--- src/rtl/acc_src_select.sv ---
// Registered NSRC-to-1 operand source selector with fixed or round-robin channel choice.
// One output register with valid/ready handshake and a wrapping transfer counter.
module acc_src_select #(
  parameter int unsigned WIDTH = 8,
  parameter int unsigned NSRC  = 2,
  parameter int unsigned SELW  = (NSRC > 1) ? $clog2(NSRC) : 1,
  parameter int unsigned CNTW  = 8
) (
  input  logic                    clk,
  input  logic                    rst_n,
  input  logic [NSRC*WIDTH-1:0]   in_data,
  input  logic [NSRC-1:0]         in_valid,
  output logic [NSRC-1:0]         in_ready,
  input  logic                    mode,
  input  logic [SELW-1:0]         sel,
  output logic [WIDTH-1:0]        out_data,
  output logic [SELW-1:0]         out_src,
  output logic                    out_valid,
  input  logic                    out_ready,
  output logic [CNTW-1:0]         xfer_count
);

  typedef enum logic {
    S_EMPTY = 1'b0,
    S_FULL  = 1'b1
  } state_t;

  state_t            state_q;
  state_t            state_d;
  logic              drain_c;
  logic              can_load_c;
  logic              load_c;
  logic              gnt_vld_c;
  logic [SELW-1:0]   gnt_c;
  logic [SELW-1:0]   ptr_q;
  logic [SELW-1:0]   ptr_nxt_c;
  logic [WIDTH-1:0]  gnt_data_c;

  assign out_valid  = (state_q == S_FULL);
  assign drain_c    = out_valid & out_ready;
  assign can_load_c = (state_q == S_EMPTY) | drain_c;
  // Loading is suppressed while reset is low so no channel sees a spurious accept.
  assign load_c     = rst_n & can_load_c & gnt_vld_c;

  // Grant: fixed index, or first valid channel scanning upward from ptr with wrap.
  always_comb begin
    int unsigned idx;
    gnt_vld_c = 1'b0;
    gnt_c     = '0;
    idx       = 0;
    if (!mode) begin
      for (int unsigned i = 0; i < NSRC; i++) begin
        if (32'(sel) == i && in_valid[i]) begin
          gnt_vld_c = 1'b1;
          gnt_c     = SELW'(i);
        end
      end
    end else begin
      for (int unsigned k = 0; k < NSRC; k++) begin
        idx = 32'(ptr_q) + k;
        if (idx >= NSRC) idx = idx - NSRC;
        for (int unsigned i = 0; i < NSRC; i++) begin
          if (!gnt_vld_c && idx == i && in_valid[i]) begin
            gnt_vld_c = 1'b1;
            gnt_c     = SELW'(i);
          end
        end
      end
    end
  end

  // Granted channel data and one-hot accept.
  always_comb begin
    gnt_data_c = '0;
    in_ready   = '0;
    for (int unsigned i = 0; i < NSRC; i++) begin
      if (32'(gnt_c) == i) gnt_data_c = in_data[i*WIDTH +: WIDTH];
      in_ready[i] = load_c && (32'(gnt_c) == i);
    end
  end

  always_comb begin
    logic [31:0] nxt;
    nxt       = 32'(gnt_c) + 32'd1;
    ptr_nxt_c = (nxt >= NSRC) ? '0 : SELW'(nxt);
  end

  always_ff @(posedge clk) begin
    if (!rst_n) state_q <= S_EMPTY;
    else        state_q <= state_d;
  end

  always_comb begin
    state_d = state_q;
    case (state_q)
      S_EMPTY: if (load_c) state_d = S_FULL;
      S_FULL:  if (drain_c && !load_c) state_d = S_EMPTY;
      default: state_d = S_EMPTY;
    endcase
  end

  // Output register, transfer counter and rotation pointer.
  always_ff @(posedge clk) begin
    if (!rst_n) begin
      out_data   <= '0;
      out_src    <= '0;
      xfer_count <= '0;
      ptr_q      <= '0;
    end else begin
      if (load_c) begin
        out_data <= gnt_data_c;
        out_src  <= gnt_c;
      end
      if (drain_c) xfer_count <= xfer_count + CNTW'(1);
      if (load_c && mode) ptr_q <= ptr_nxt_c;
    end
  end

endmodule

--- config.mk ---
export PLATFORM = ihp-sg13g2
export DESIGN_NAME = acc_src_select
export DESIGN_NICKNAME = d
export VERILOG_FILES = /design/src/rtl/acc_src_select.sv
export SDC_FILE = /design/constraint.sdc
export NUM_CORES = 1
export LEC_CHECK = 0
export ABC_AREA = 0
export BUFFER_PORTS_ARGS = -buffer_cell sg13g2_buf_4
export CAP_MARGIN = 20
export CORE_AREA = 22 22 85 88
export DETAILED_ROUTE_END_ITERATION = 8
export DIE_AREA = 0 0 107 110
export GPL_TIMING_DRIVEN = 1
export PLACE_DENSITY = 0.81
export RECOVER_POWER = 100
export SYNTH_ARGS = -nofsm -noshare
export SYNTH_HDL_FRONTEND = slang
export SYNTH_SLANG_ARGS = --single-unit
--- constraint.sdc ---
create_clock -name clk -period 1.2 [get_ports clk]
set_clock_uncertainty 0.2 [all_clocks]
set_input_delay 0 -clock clk [delete_from_list [all_inputs] [get_ports clk]]
set_output_delay 0 -clock clk [all_outputs]
set_load 0.01 [all_outputs]
Yosys cells after proc, flatten, opt, wreduce, memory -nomap -nowiden

Index checks and enable logic that the tools add are counted.

Bits in registers: 19
Output and inout bits: 20
Word-level logic and storage cells: 65

Add/sub/neg operators: 5
Order comparisons: 3
Eq/ne operators: 2
Muxes and demuxes: 24
Bitwise operators: 7
Reductions and logical operators: 19

Operators by type and width:

| operator              | count |
|---|---|
| $mux W32              | 4 |
| $eq A32 B1 Y1 const B | 2 |
| $logic_not A32 Y1     | 2 |
| $mux W1               | 18 |
| $logic_and A1 B1 Y1   | 13 |
| $add A8 B1 Y8 const B | 1 |
| $mux W8               | 1 |
| $add A1 B1 Y2 const B | 2 |
| $ge A2 B2 Y1 const B  | 2 |
| $logic_not A1 Y1      | 4 |
| $and A1 B1 Y1         | 3 |
| $not A1 Y1            | 3 |
| $sub A1 B2 Y3 const B | 1 |
| $sub A2 B2 Y3 const B | 1 |
| $ge A1 B2 Y1 const B  | 1 |
| $pmux W1 S2           | 1 |
| $or A1 B1 Y1          | 1 |

Logic depth before layout (Yosys ltp)

Gate-level depths: netlist (run 1).

Depth in word-level cells: 27
Gate-level depth with buffers: 5
Gate-level depth less buffers: 4

Worst setup path before layout (run 1)

OpenSTA, ideal clock, no wires.

Path kind: reg2reg
Start point: register state_q, in the netlist out_valid
End point: register xfer_count[6]
Setup time: 122 ps
Arrival: 774 ps
Data required time: 878 ps
Path slack: 104 ps
Cell stages (with the launch flop): 6
Path buffers: 1
Period minus slack after synthesis: 1096 ps
Path through: dfrbpq_1 and4_1 buf_2 nand4_1 xor2_1 nor2_1

Cells in the longest elaborated chain, start to end: 1

Ends and longest elaborated chain:

| item                   | line | text |
|---|---|---|
| from (decl)            | 28   | `state_t state_q;` |
| from (signal assigned) | 90   | `else state_q <= state_d;` |
| $and A1 B1 Y1          | 40   | `assign drain_c = out_valid & out_ready;` |
| to (signal assigned)   | 114  | `if (drain_c) xfer_count <= xfer_count + CNTW'(1);` |
| to (decl)              | 20   | `output logic [CNTW-1:0] xfer_count` |

No other way between the ends.
A chain may end at the register's enable or synchronous reset.

Worst setup path after layout (run 1)

Start point: input port in_valid[1]
End point: register state_q, in the netlist out_valid

Cells in the longest elaborated chain, start to end: 18
Elaborated cells on any way between the ends: 21

Ends and longest elaborated chain:

| item                              | line | text |
|---|---|---|
| from (decl)                       | 12   | `input logic [NSRC-1:0] in_valid,` |
| $logic_and A1 B1 Y1               | 63   | `if (!gnt_vld_c && idx == i && in_valid[i]) begin` |
| $mux W1                           | 63   |  |
| $mux W1                           | 51   | `if (!mode) begin` |
| $logic_not A1 Y1                  | 63   |  |
| $logic_and A1 B1 Y1 (2 in series) | 63   |  |
| $mux W1                           | 63   |  |
| $mux W1                           | 51   |  |
| $logic_not A1 Y1                  | 63   |  |
| $logic_and A1 B1 Y1 (2 in series) | 63   |  |
| $mux W1                           | 63   |  |
| $mux W1 *                         | 51   |  |
| $and A1 B1 Y1 *                   | 43   | `assign load_c = rst_n & can_load_c & gnt_vld_c;` |
| $logic_not A1 Y1                  | 97   | `S_FULL: if (drain_c && !load_c) state_d = S_EMPTY;` |
| $logic_and A1 B1 Y1               | 97   |  |
| $mux W1                           | 97   |  |
| $pmux W1 S2 *                     | 95   | `case (state_q)` |

Every way passes the cells marked *; elsewhere a longest branch is shown, timed or not. The select of a mux whose other input is x is not followed.

==> results_dict.tcl, run 1 <==
set metrics [dict create \
    status "finished with violations" \
    violations "hold timing, setup timing" \
    critPathKind "in2reg" \
    place_area_um2 2610 \
    clock_path_buffers 2 \
    root_buffer "buf_2" \
    drt-total-wl_mm 4.99 \
    die_area_um2 11800 \
    hp-class "in2reg" \
    post-route-period-util_pct 101 \
    hpwl_mm 3.37 \
    fin_nets 229 \
    finalInstanceArea_um2 3030 \
    min_path_cells 3 \
    peakVddDrop_v 0.00485 \
    gp_congestion 0.494 \
    cpPeakStageDelay_ps 390 \
    first_global_vias 1136 \
    cp.arrival_ps 1110 \
    power.density_nw_per_um2 455 \
    cts_sinks 19 \
    crit_path_end_kind "register" \
    drtPass1Iterations 4 \
    worstRegToRegCells 5 \
    cp_common_cell "dlygate4sd3_1" \
    die_width_um 107 \
    antenna_found_initial 0 \
    cts-htree-levels 2 \
    yosysMostFrequentCell "dfrbpq_1" \
    fin_worst_hold_slack_ps -211 \
    cp_data_required_time_ps 1090 \
    path_clk_slew_ps 60 \
    synth-seq-cells 19 \
    synth-main-ff-cell "dfrbpq_1" \
    crit_chain "dlygate4sd3_1 -> buf_4 -> a21oi_2 -> o21ai_1 -> dlygate4sd3_1 -> and2_1" \
    viasPerCell 5.53 \
    worstPathMaxFanout 5 \
    cts_made_buffers 5 \
    synth_cells 109 \
    worstSkewPairLatency_ps 200 \
    cp-start-kind "input pin" \
    setup_ws_ps -13.0 \
    p_leak_uw 0.0915 \
    syn_area_per_cell_um2 16.9 \
    core_um2 4040 \
    setup_tns_ps -16.5 \
    utilization_pct 75.0 \
    ys_warn_count 1 \
    wl_per_cell_um 24.4 \
    drive_above_1_share_pct 22.0 \
    synth_area_leaders "dfrbpq_1 50%, a221oi_1 13%, xor2_1 5.5%" \
    stdcell_count 205 \
    area_growth_syn_to_layout_pct 64.2 \
    drtAntennaViolNets 0 \
    grt.overflow.total 0 \
    finalHoldViolations 2 \
    rows 17 \
    drtIter0Drc 73 \
    fp.dieH_um 110 \
    yosys-top-cells-count "19 x dfrbpq_1, 16 x a221oi_1, 13 x nand2_1" \
    fmax_mhz 824 \
    relSlewSlack_pct 91.8 \
    drc 0 \
    tap_cells 0 \
    num_vias 1134 \
    rsz0062_at_grt "yes" \
    synthesis.area_um2 1850 \
    port_buffers 42 \
    grt_use_total_pct 6.16 \
    grt_max_degree 9 \
    worstMarginPinSlew_ps 207 \
    yosys.area.top_type_share_pct 50.4 \
    drv_cap 0 \
    cts_tree "built" \
    period_needed_ps 1210 \
    synth_cell_types 25 \
    grt_first_pass_wirelength_mm 7.62 \
    antennaDiodeCount 0 \
    yosysTopAreaCell "dfrbpq_1" \
    crit_slowest_cell "dlygate4sd3_1" \
    drv_fanout 0 \
    finalSetupViolCount 3 \
    ios 43 \
    synth_seq_area_share_pct 50.4 \
    dp_cells 172 \
    final_max_slew_viol_count 0 \
    start_util_pct 45.7 \
]
==> stage by stage <==
step           power, uW  setup slack [ps]  hold WS, ps
2_1_floorplan        995               104         -118
4_1_cts             1370              3.25         -207
3_3_place_gp        1100              83.7        -40.8
5_1_grt             1430             -79.7         -219
6_report            1380             -13.0         -211
3_5_place_dp        1100              56.2        -31.6
==> cells in the final DEF (no fill, tap or decap), types with 2 or more instances in the layout <==
master,count
dlygate4sd2_1,9
buf_4,24
buf_8,3
and2_1,3
nand4_1,3
tiehi,19
xor2_1,7
dlygate4sd3_1,21
nand3_1,4
dfrbpq_2,2
buf_1,17
nor2_1,8
a221oi_1,16
o21ai_1,2
a21oi_2,2
nand3b_1,2
dfrbpq_1,17
inv_1,12
buf_2,9
or2_1,2
nand2_1,13
==> metal layers <==
metal | global-route usage (%) | routed length, um | vias up
Metal5 | 0 | 0 | -
Metal4 | 0.123 | 279 | 0
Metal3 | 7.90 | 1780 | 64
Metal2 | 17.8 | 2930 | 499
Metal1 | - | - | 571
==> power by group <==
part / switching [uW] / internal (uW)
sequential: 10.7 / 891
clock: 148 / 85.6
combinational: 103 / 139
==> repair_timing <==
item                                    CTS  global route
endpoints found under the setup margin    2            13
hold buffers                             21             1
pin swaps                                 1             9
resized for setup                         2             9
setup buffers                             2             5
hold endpoints to repair                 14             5
==> worst max-delay path, delay by kind of cell <==
family          cells  cell delay [ps]
compound gates      2              190
buf+inv             3              840
simple gates        1               80
==> kinds of logic (layout without fill, tap and decap cells) <==
kind of cell    Yosys count  in the layout  share of synthesized area (%)
buf+inv                  18             96                           6.98
other cells               1             19                          0.393
simple gates             42             42                           20.6
xor+xnor                  8              8                           6.29
compound gates           21             21                           15.3
flops                    19             19                           50.4
==> sequential cells by signal, indices dropped and copies added, names as in the netlist <==
register,flops
out_data,8
ptr_q,1
out_src,1
out_valid,1
xfer_count,8
==> path summary, 6_finish.rpt <==
path	startpoint	endpoint	slack (ps)
setup reg to reg	out_valid$_SDFF_PN0_	out_valid$_SDFF_PN0_	-10
hold / removal	in_valid[0]	ptr_q$_SDFFE_PN0P_	-210
setup / recovery	in_valid[1]	out_valid$_SDFF_PN0_	-10
hold reg to reg	ptr_q$_SDFFE_PN0P_	ptr_q$_SDFFE_PN0P_	100
==> layout make-up <==
class | count | area, um2
Sequential cell | 19 | 934
Fill cell | 167 | 1010
Clock buffer | 5 | 45.4
Inverter | 12 | 67.1
Multi-Input combinational cell | 71 | 787
Clock inverter | 1 | 5.44
Tie cell | 19 | 138
Timing Repair Buffer | 78 | 1050
Note: power is estimated with default switching activity, not from simulation.
==> run 2: changes to the inputs <==
==> constraint.sdc (replaced) <==
create_clock -name clk -period 1.2 [get_ports clk]
set_clock_uncertainty 0.2 [all_clocks]
set_input_delay 0 -clock clk [delete_from_list [all_inputs] [get_ports clk]]
set_output_delay 0 -clock clk [all_outputs]
set_load 0.05 [all_outputs]
==> run 2 against run 1 <==
The run ends with setup timing unresolved. Routed wire length rose by 13%. Sequential cell count is the same. Sequential share of layout area increased by 0.21 points. Cell count up 2.9%. Register-to-register slack worse by 60 ps. Non-clock buffer count is 4 higher. Core utilization fell by 0.22 points. Critical path depth fell by 1.
==> results_dict.tcl, run 2 (synthesis results as in run 1) <==
set metrics [dict create \
    cts_sinks 19 \
    grt_max_degree 9 \
    cts-htree-levels 2 \
    die_width_um 107 \
    power_uw 1450 \
    wl_per_cell_um 26.8 \
    crit_path_end_kind "register" \
    path_clk_slew_ps 70 \
    stdcell_count 211 \
    gp_congestion 0.498 \
    rsz0062_at_grt "yes" \
    grt.overflow.total 0 \
    status "finished with violations" \
    dp_cells 170 \
    wl_metal2_mm 3.26 \
    first_global_vias 1140 \
    metal3_length_mm 1.91 \
    root_buffer "buf_2" \
    viasPerCell 5.68 \
    clock_path_buffers 2 \
    final_max_slew_viol_count 0 \
    power.density_nw_per_um2 480 \
    hp-class "in2reg" \
    utilization_pct 74.8 \
    worstSkewPairLatency_ps 200 \
    drv_fanout 0 \
    cts_tree "built" \
    antennaDiodeCount 0 \
    port_buffers 42 \
    final_cell_mix "34 x buf_1, 24 x buf_4, 22 x dlygate4sd3_1, 19 x tiehi, 16 x a221oi_1" \
    finalSetupViolCount 8 \
    core_um2 4040 \
    period_needed_ps 1280 \
    antenna_found_initial 0 \
    start_util_pct 45.7 \
    cp_data_required_time_ps 1060 \
    finalHoldViolations 0 \
    grt_use_total_pct 6.76 \
    top_regs "out_data (8), xfer_count (8)" \
    worstMarginPinSlew_ps 248 \
    place_area_um2 2600 \
    drtIter0Drc 73 \
    fin_nets 233 \
    grt_first_pass_wirelength_mm 8.19 \
    critPathKind "reg2reg" \
    area_growth_syn_to_layout_pct 63.7 \
    fin_worst_hold_slack_ps 74.2 \
    rows 17 \
    relSlewSlack_pct 90.1 \
    hpwl_mm 3.42 \
    cp-start-kind "register" \
    ios 43 \
    peakVddDrop_v 0.00334 \
    fmax_mhz 783 \
    setup_ws_ps -76.7 \
    p_leak_uw 0.0905 \
    drc 0 \
    wl_metal4_um 488 \
    finalInstanceArea_um2 3020 \
    final_common_cell "buf_1" \
    violations "setup timing" \
    post-route-period-util_pct 106 \
    drv_cap 0 \
    worstPathMaxFanout 8 \
    drtAntennaViolNets 0 \
    die_area_um2 11800 \
    drive_above_1_share_pct 20.9 \
    drt-total-wl_mm 5.66 \
    fp.dieH_um 110 \
    num_vias 1199 \
    drtPass1Iterations 4 \
    cts_made_buffers 5 \
    cp.arrival_ps 1140 \
    tap_cells 0 \
]
-- run 2: what timing repair did --
item | in CTS | in global routing
setup endpoints to repair | 2 | 15
pin swaps | 2 | 15
gates resized for setup | 3 | 7
setup buffers | 4 | 7
hold buffers | 22 | 0
endpoints found under the hold margin | 14 | 0
-- run 2: final timing paths --
path,slack [ps],depth (start not counted),endpoint,startpoint
worst max-delay path,-80,5,out_data[5]$_SDFFE_PN0P_,ptr_q$_SDFFE_PN0P_
worst min-delay path,70,5,out_data[3]$_SDFFE_PN0P_,sel
worst max register to register,-80,5,out_data[5]$_SDFFE_PN0P_,ptr_q$_SDFFE_PN0P_
worst min register to register,120,2,ptr_q$_SDFFE_PN0P_,ptr_q$_SDFFE_PN0P_
-- run 2: area by class of cell --
| type | count | area, um2 |
|---|---|---|
| tie | 19 | 138 |
| clock buffer | 7 | 59.9 |
| inverter | 12 | 67.1 |
| sequential | 19 | 938 |
| fill | 167 | 1020 |
| clock inverter | 1 | 5.44 |
| timing repair buffer | 82 | 1020 |
| multi-input combinational | 71 | 793 |
-- run 2: through the flow --
| stage | TNS (ps) | setup slack [ps] |
|---|---|---|
| finish | -236 | -76.7 |
| detailed placement | 0 | 42.2 |
| floorplan | 0 | 43.5 |
| global route | -826 | -130 |
| CTS | 0 | 6.71 |
| global placement | 0 | 108 |
-- run 2: critical path: stages, from the launching register on --
cell	delay, ps
dfrbpq_2	200
nand3b_1	80
nand3_1	150
buf_4	150
a221oi_1	220
a221oi_1	130
-- run 2: per-layer routing --
layer / vias to the layer above / part of all wire (%) / track usage (%)
Metal5: - / 0 / 0
Metal1: 582 / - / -
Metal4: 0 / 8.6 / 0.531
Metal3: 72 / 34 / 8.60
Metal2: 545 / 58 / 19.2
-- run 2: where the power goes --
group	total [uW]	switching [uW]	internal, uW
combinational	295	159	136
clock	250	146	104
sequential	904	12.0	892
==> run 3: changes to the inputs <==
Settings changed: CELL_PAD_IN_SITES_DETAIL_PLACEMENT from default to 0, CELL_PAD_IN_SITES_GLOBAL_PLACEMENT from default to 2, CORE_AREA 22 22 85 88 to default, CORE_UTILIZATION from default to 31, DIE_AREA 0 0 107 110 to default, PLACE_DENSITY 0.81 to 0.84, REMOVE_ABC_BUFFERS from default to 1.
==> run 3 against run 2 <==
The run ends with hold timing unresolved. Sequential share of layout area barely moved. First-iteration DRC count fell by 45%. Non-clock buffer count fell by 2. Clock power rose by 20%. Worst hold slack got worse by 170 ps. Die area rose by 6.9%. Critical endpoint is now out_data[0]$_SDFFE_PN0P_. Highest routed layer unchanged.
==> results_dict.tcl, run 3 (synthesis results as in run 1) <==
set metrics [dict create \
    grt_first_pass_wirelength_mm 7.01 \
    finalHoldViolations 3 \
    cp-start-kind "register" \
    stdcell_count 207 \
    antenna_found_initial 0 \
    grt.overflow.total 0 \
    cp_common_cell "a221oi_1" \
    final_max_slew_viol_count 0 \
    crit_chain "nand3b_1 -> nand3_1 -> buf_2 -> buf_8 -> a221oi_1 -> a221oi_1" \
    violations "hold timing" \
    fin_worst_hold_slack_ps -97.8 \
    cts_made_buffers 5 \
    wl_per_cell_um 21.9 \
    cp.buffers_inverters 2 \
    cpPeakStageDelay_ps 190 \
    critPathKind "reg2reg" \
    min-delay-start "in_valid[1]" \
    hp-class "in2reg" \
    cp.arrival_ps 1010 \
    clock_path_buffers 2 \
    ios 43 \
    num_vias 1071 \
    finalInstanceArea_um2 3010 \
    crit_slowest_cell "dfrbpq_2" \
    p_leak_uw 0.195 \
    final_common_cell "buf_4" \
    drive_above_1_share_pct 20.8 \
    power.density_nw_per_um2 494 \
    cts-htree-levels 2 \
    power_switching_uw 301 \
    worstSkewPairLatency_ps 190 \
    finalSetupViolCount 0 \
    grt_max_degree 9 \
    final_cell_mix "30 x buf_4, 28 x buf_1, 21 x dlygate4sd3_1, 19 x tiehi, 17 x dfrbpq_1" \
    drv_cap 0 \
    path_clk_slew_ps 40 \
    grt_use_total_pct 5.10 \
    crit_path_end_kind "register" \
    core_um2 5810 \
    timing.hold.worst_endpoint "ptr_q$_SDFFE_PN0P_" \
    fmax_mhz 866 \
    place_area_um2 2600 \
    cts_tree "built" \
    die_area_um2 12600 \
    power_uw 1490 \
    drv_fanout 0 \
    status "finished with violations" \
    post-route-period-util_pct 96.3 \
    first_global_vias 1109 \
    drt-total-wl_mm 4.54 \
    rsz0062_at_grt "yes" \
    viasPerCell 5.17 \
    power_frac_seq_pct 60.9 \
    cts_sinks 19 \
    worstRegToRegCells 6 \
    worstMarginPinSlew_ps 228 \
    r2r_slack_ps 40 \
    drtAntennaViolNets 0 \
    cp_top_family "compound AO/OA/AOI/OAI gates" \
    root_buffer "buf_4" \
    gp_congestion 0.502 \
    start_util_pct 31.8 \
    rows 20 \
    swShare_pct 20.2 \
    drtIter0Drc 40 \
    tap_cells 0 \
    area_growth_syn_to_layout_pct 63.3 \
    p_clk_share_pct 20.2 \
    drtPass1Iterations 4 \
    cp_data_required_time_ps 1060 \
    p_comb_share_pct 18.9 \
    ctsHoldBuffers 23 \
    drc 0 \
    die_width_um 112 \
    port_buffers 42 \
    relSlewSlack_pct 90.9 \
    hpwl_mm 3.32 \
    worstPathMaxFanout 5 \
    intPower_uw 1190 \
    top_regs "out_data (8), xfer_count (8)" \
    peakVddDrop_v 0.00239 \
    fp.dieH_um 112 \
    r2r_start "ptr_q$_SDFFE_PN0P_" \
    regToRegEndpoint "out_data[0]$_SDFFE_PN0P_" \
    period_needed_ps 1160 \
    fin_nets 231 \
    antennaDiodeCount 0 \
    dp_cells 172 \
    min_path_cells 4 \
]
-- run 3: layout make-up --
class	instances	area, um2
fill	344	2790
timing repair buffer	80	1010
sequential	19	934
multi-input combinational	71	784
tie	19	138
clock buffer	5	72.6
inverter	12	67.1
clock inverter	1	5.44
-- run 3: how the worst max path moves through the flow --
stage	from	endpoint	slack, ps	depth (start not counted)
6_report	ptr_q$_SDFFE_PN0P_	out_data[0]$_SDFFE_PN0P_	40	6
2_1_floorplan	out_valid$_SDFF_PN0_	in_ready[0]	-220	4
5_1_grt	ptr_q$_SDFFE_PN0P_	out_data[0]$_SDFFE_PN0P_	-40	6
4_1_cts	ptr_q$_SDFFE_PN0P_	out_data[6]$_SDFFE_PN0P_	1	6
3_5_place_dp	out_valid$_SDFF_PN0_	out_data[6]$_SDFFE_PN0P_	40	6
3_3_place_gp	out_valid$_SDFF_PN0_	xfer_count[7]$_SDFFE_PN0P_	80	4
-- run 3: stage by stage --
stage               util [%]  setup slack [ps]  setup TNS [ps]
finish                  51.9              44.6               0
global route            51.9             -36.1            -145
CTS                     53.3              1.50               0
detailed placement      44.8              37.8               0
global placement        44.8              75.7               0
floorplan                  -              -219           -1560
-- run 3: power groups by stage --
stage	sequential (uW)	clock [uW]	combinational [uW]
CTS	909	311	291
global placement	916	0	233
finish	907	300	282
floorplan	963	0	70.6
global route	908	344	306
detailed placement	917	0	234
-- run 3: repair_timing --
item / in CTS / in global routing
setup buffers: 2 / 6
resized for setup: 7 / 5
setup endpoints to repair: 2 / 13
endpoints found under the hold margin: 14 / 3
pin swaps: 3 / 6
-- run 3: worst register-to-register path: cells and delay by family, from the launching register on --
family          cells  stage delay [ps]
flops               1              190
simple gates        2              190
compound gates      2              260
buf+inv             2              200
-- run 3: metal layers --
| layer | global-route usage (%) | up-vias | wire length [um] |
|---|---|---|---|
| Metal1 | - | 577 | - |
| Metal2 | 13.8 | 469 | 2650 |
| Metal3 | 7.40 | 25 | 1800 |
| Metal4 | 0 | 0 | 89 |
| Metal5 | 0 | - | 0 |
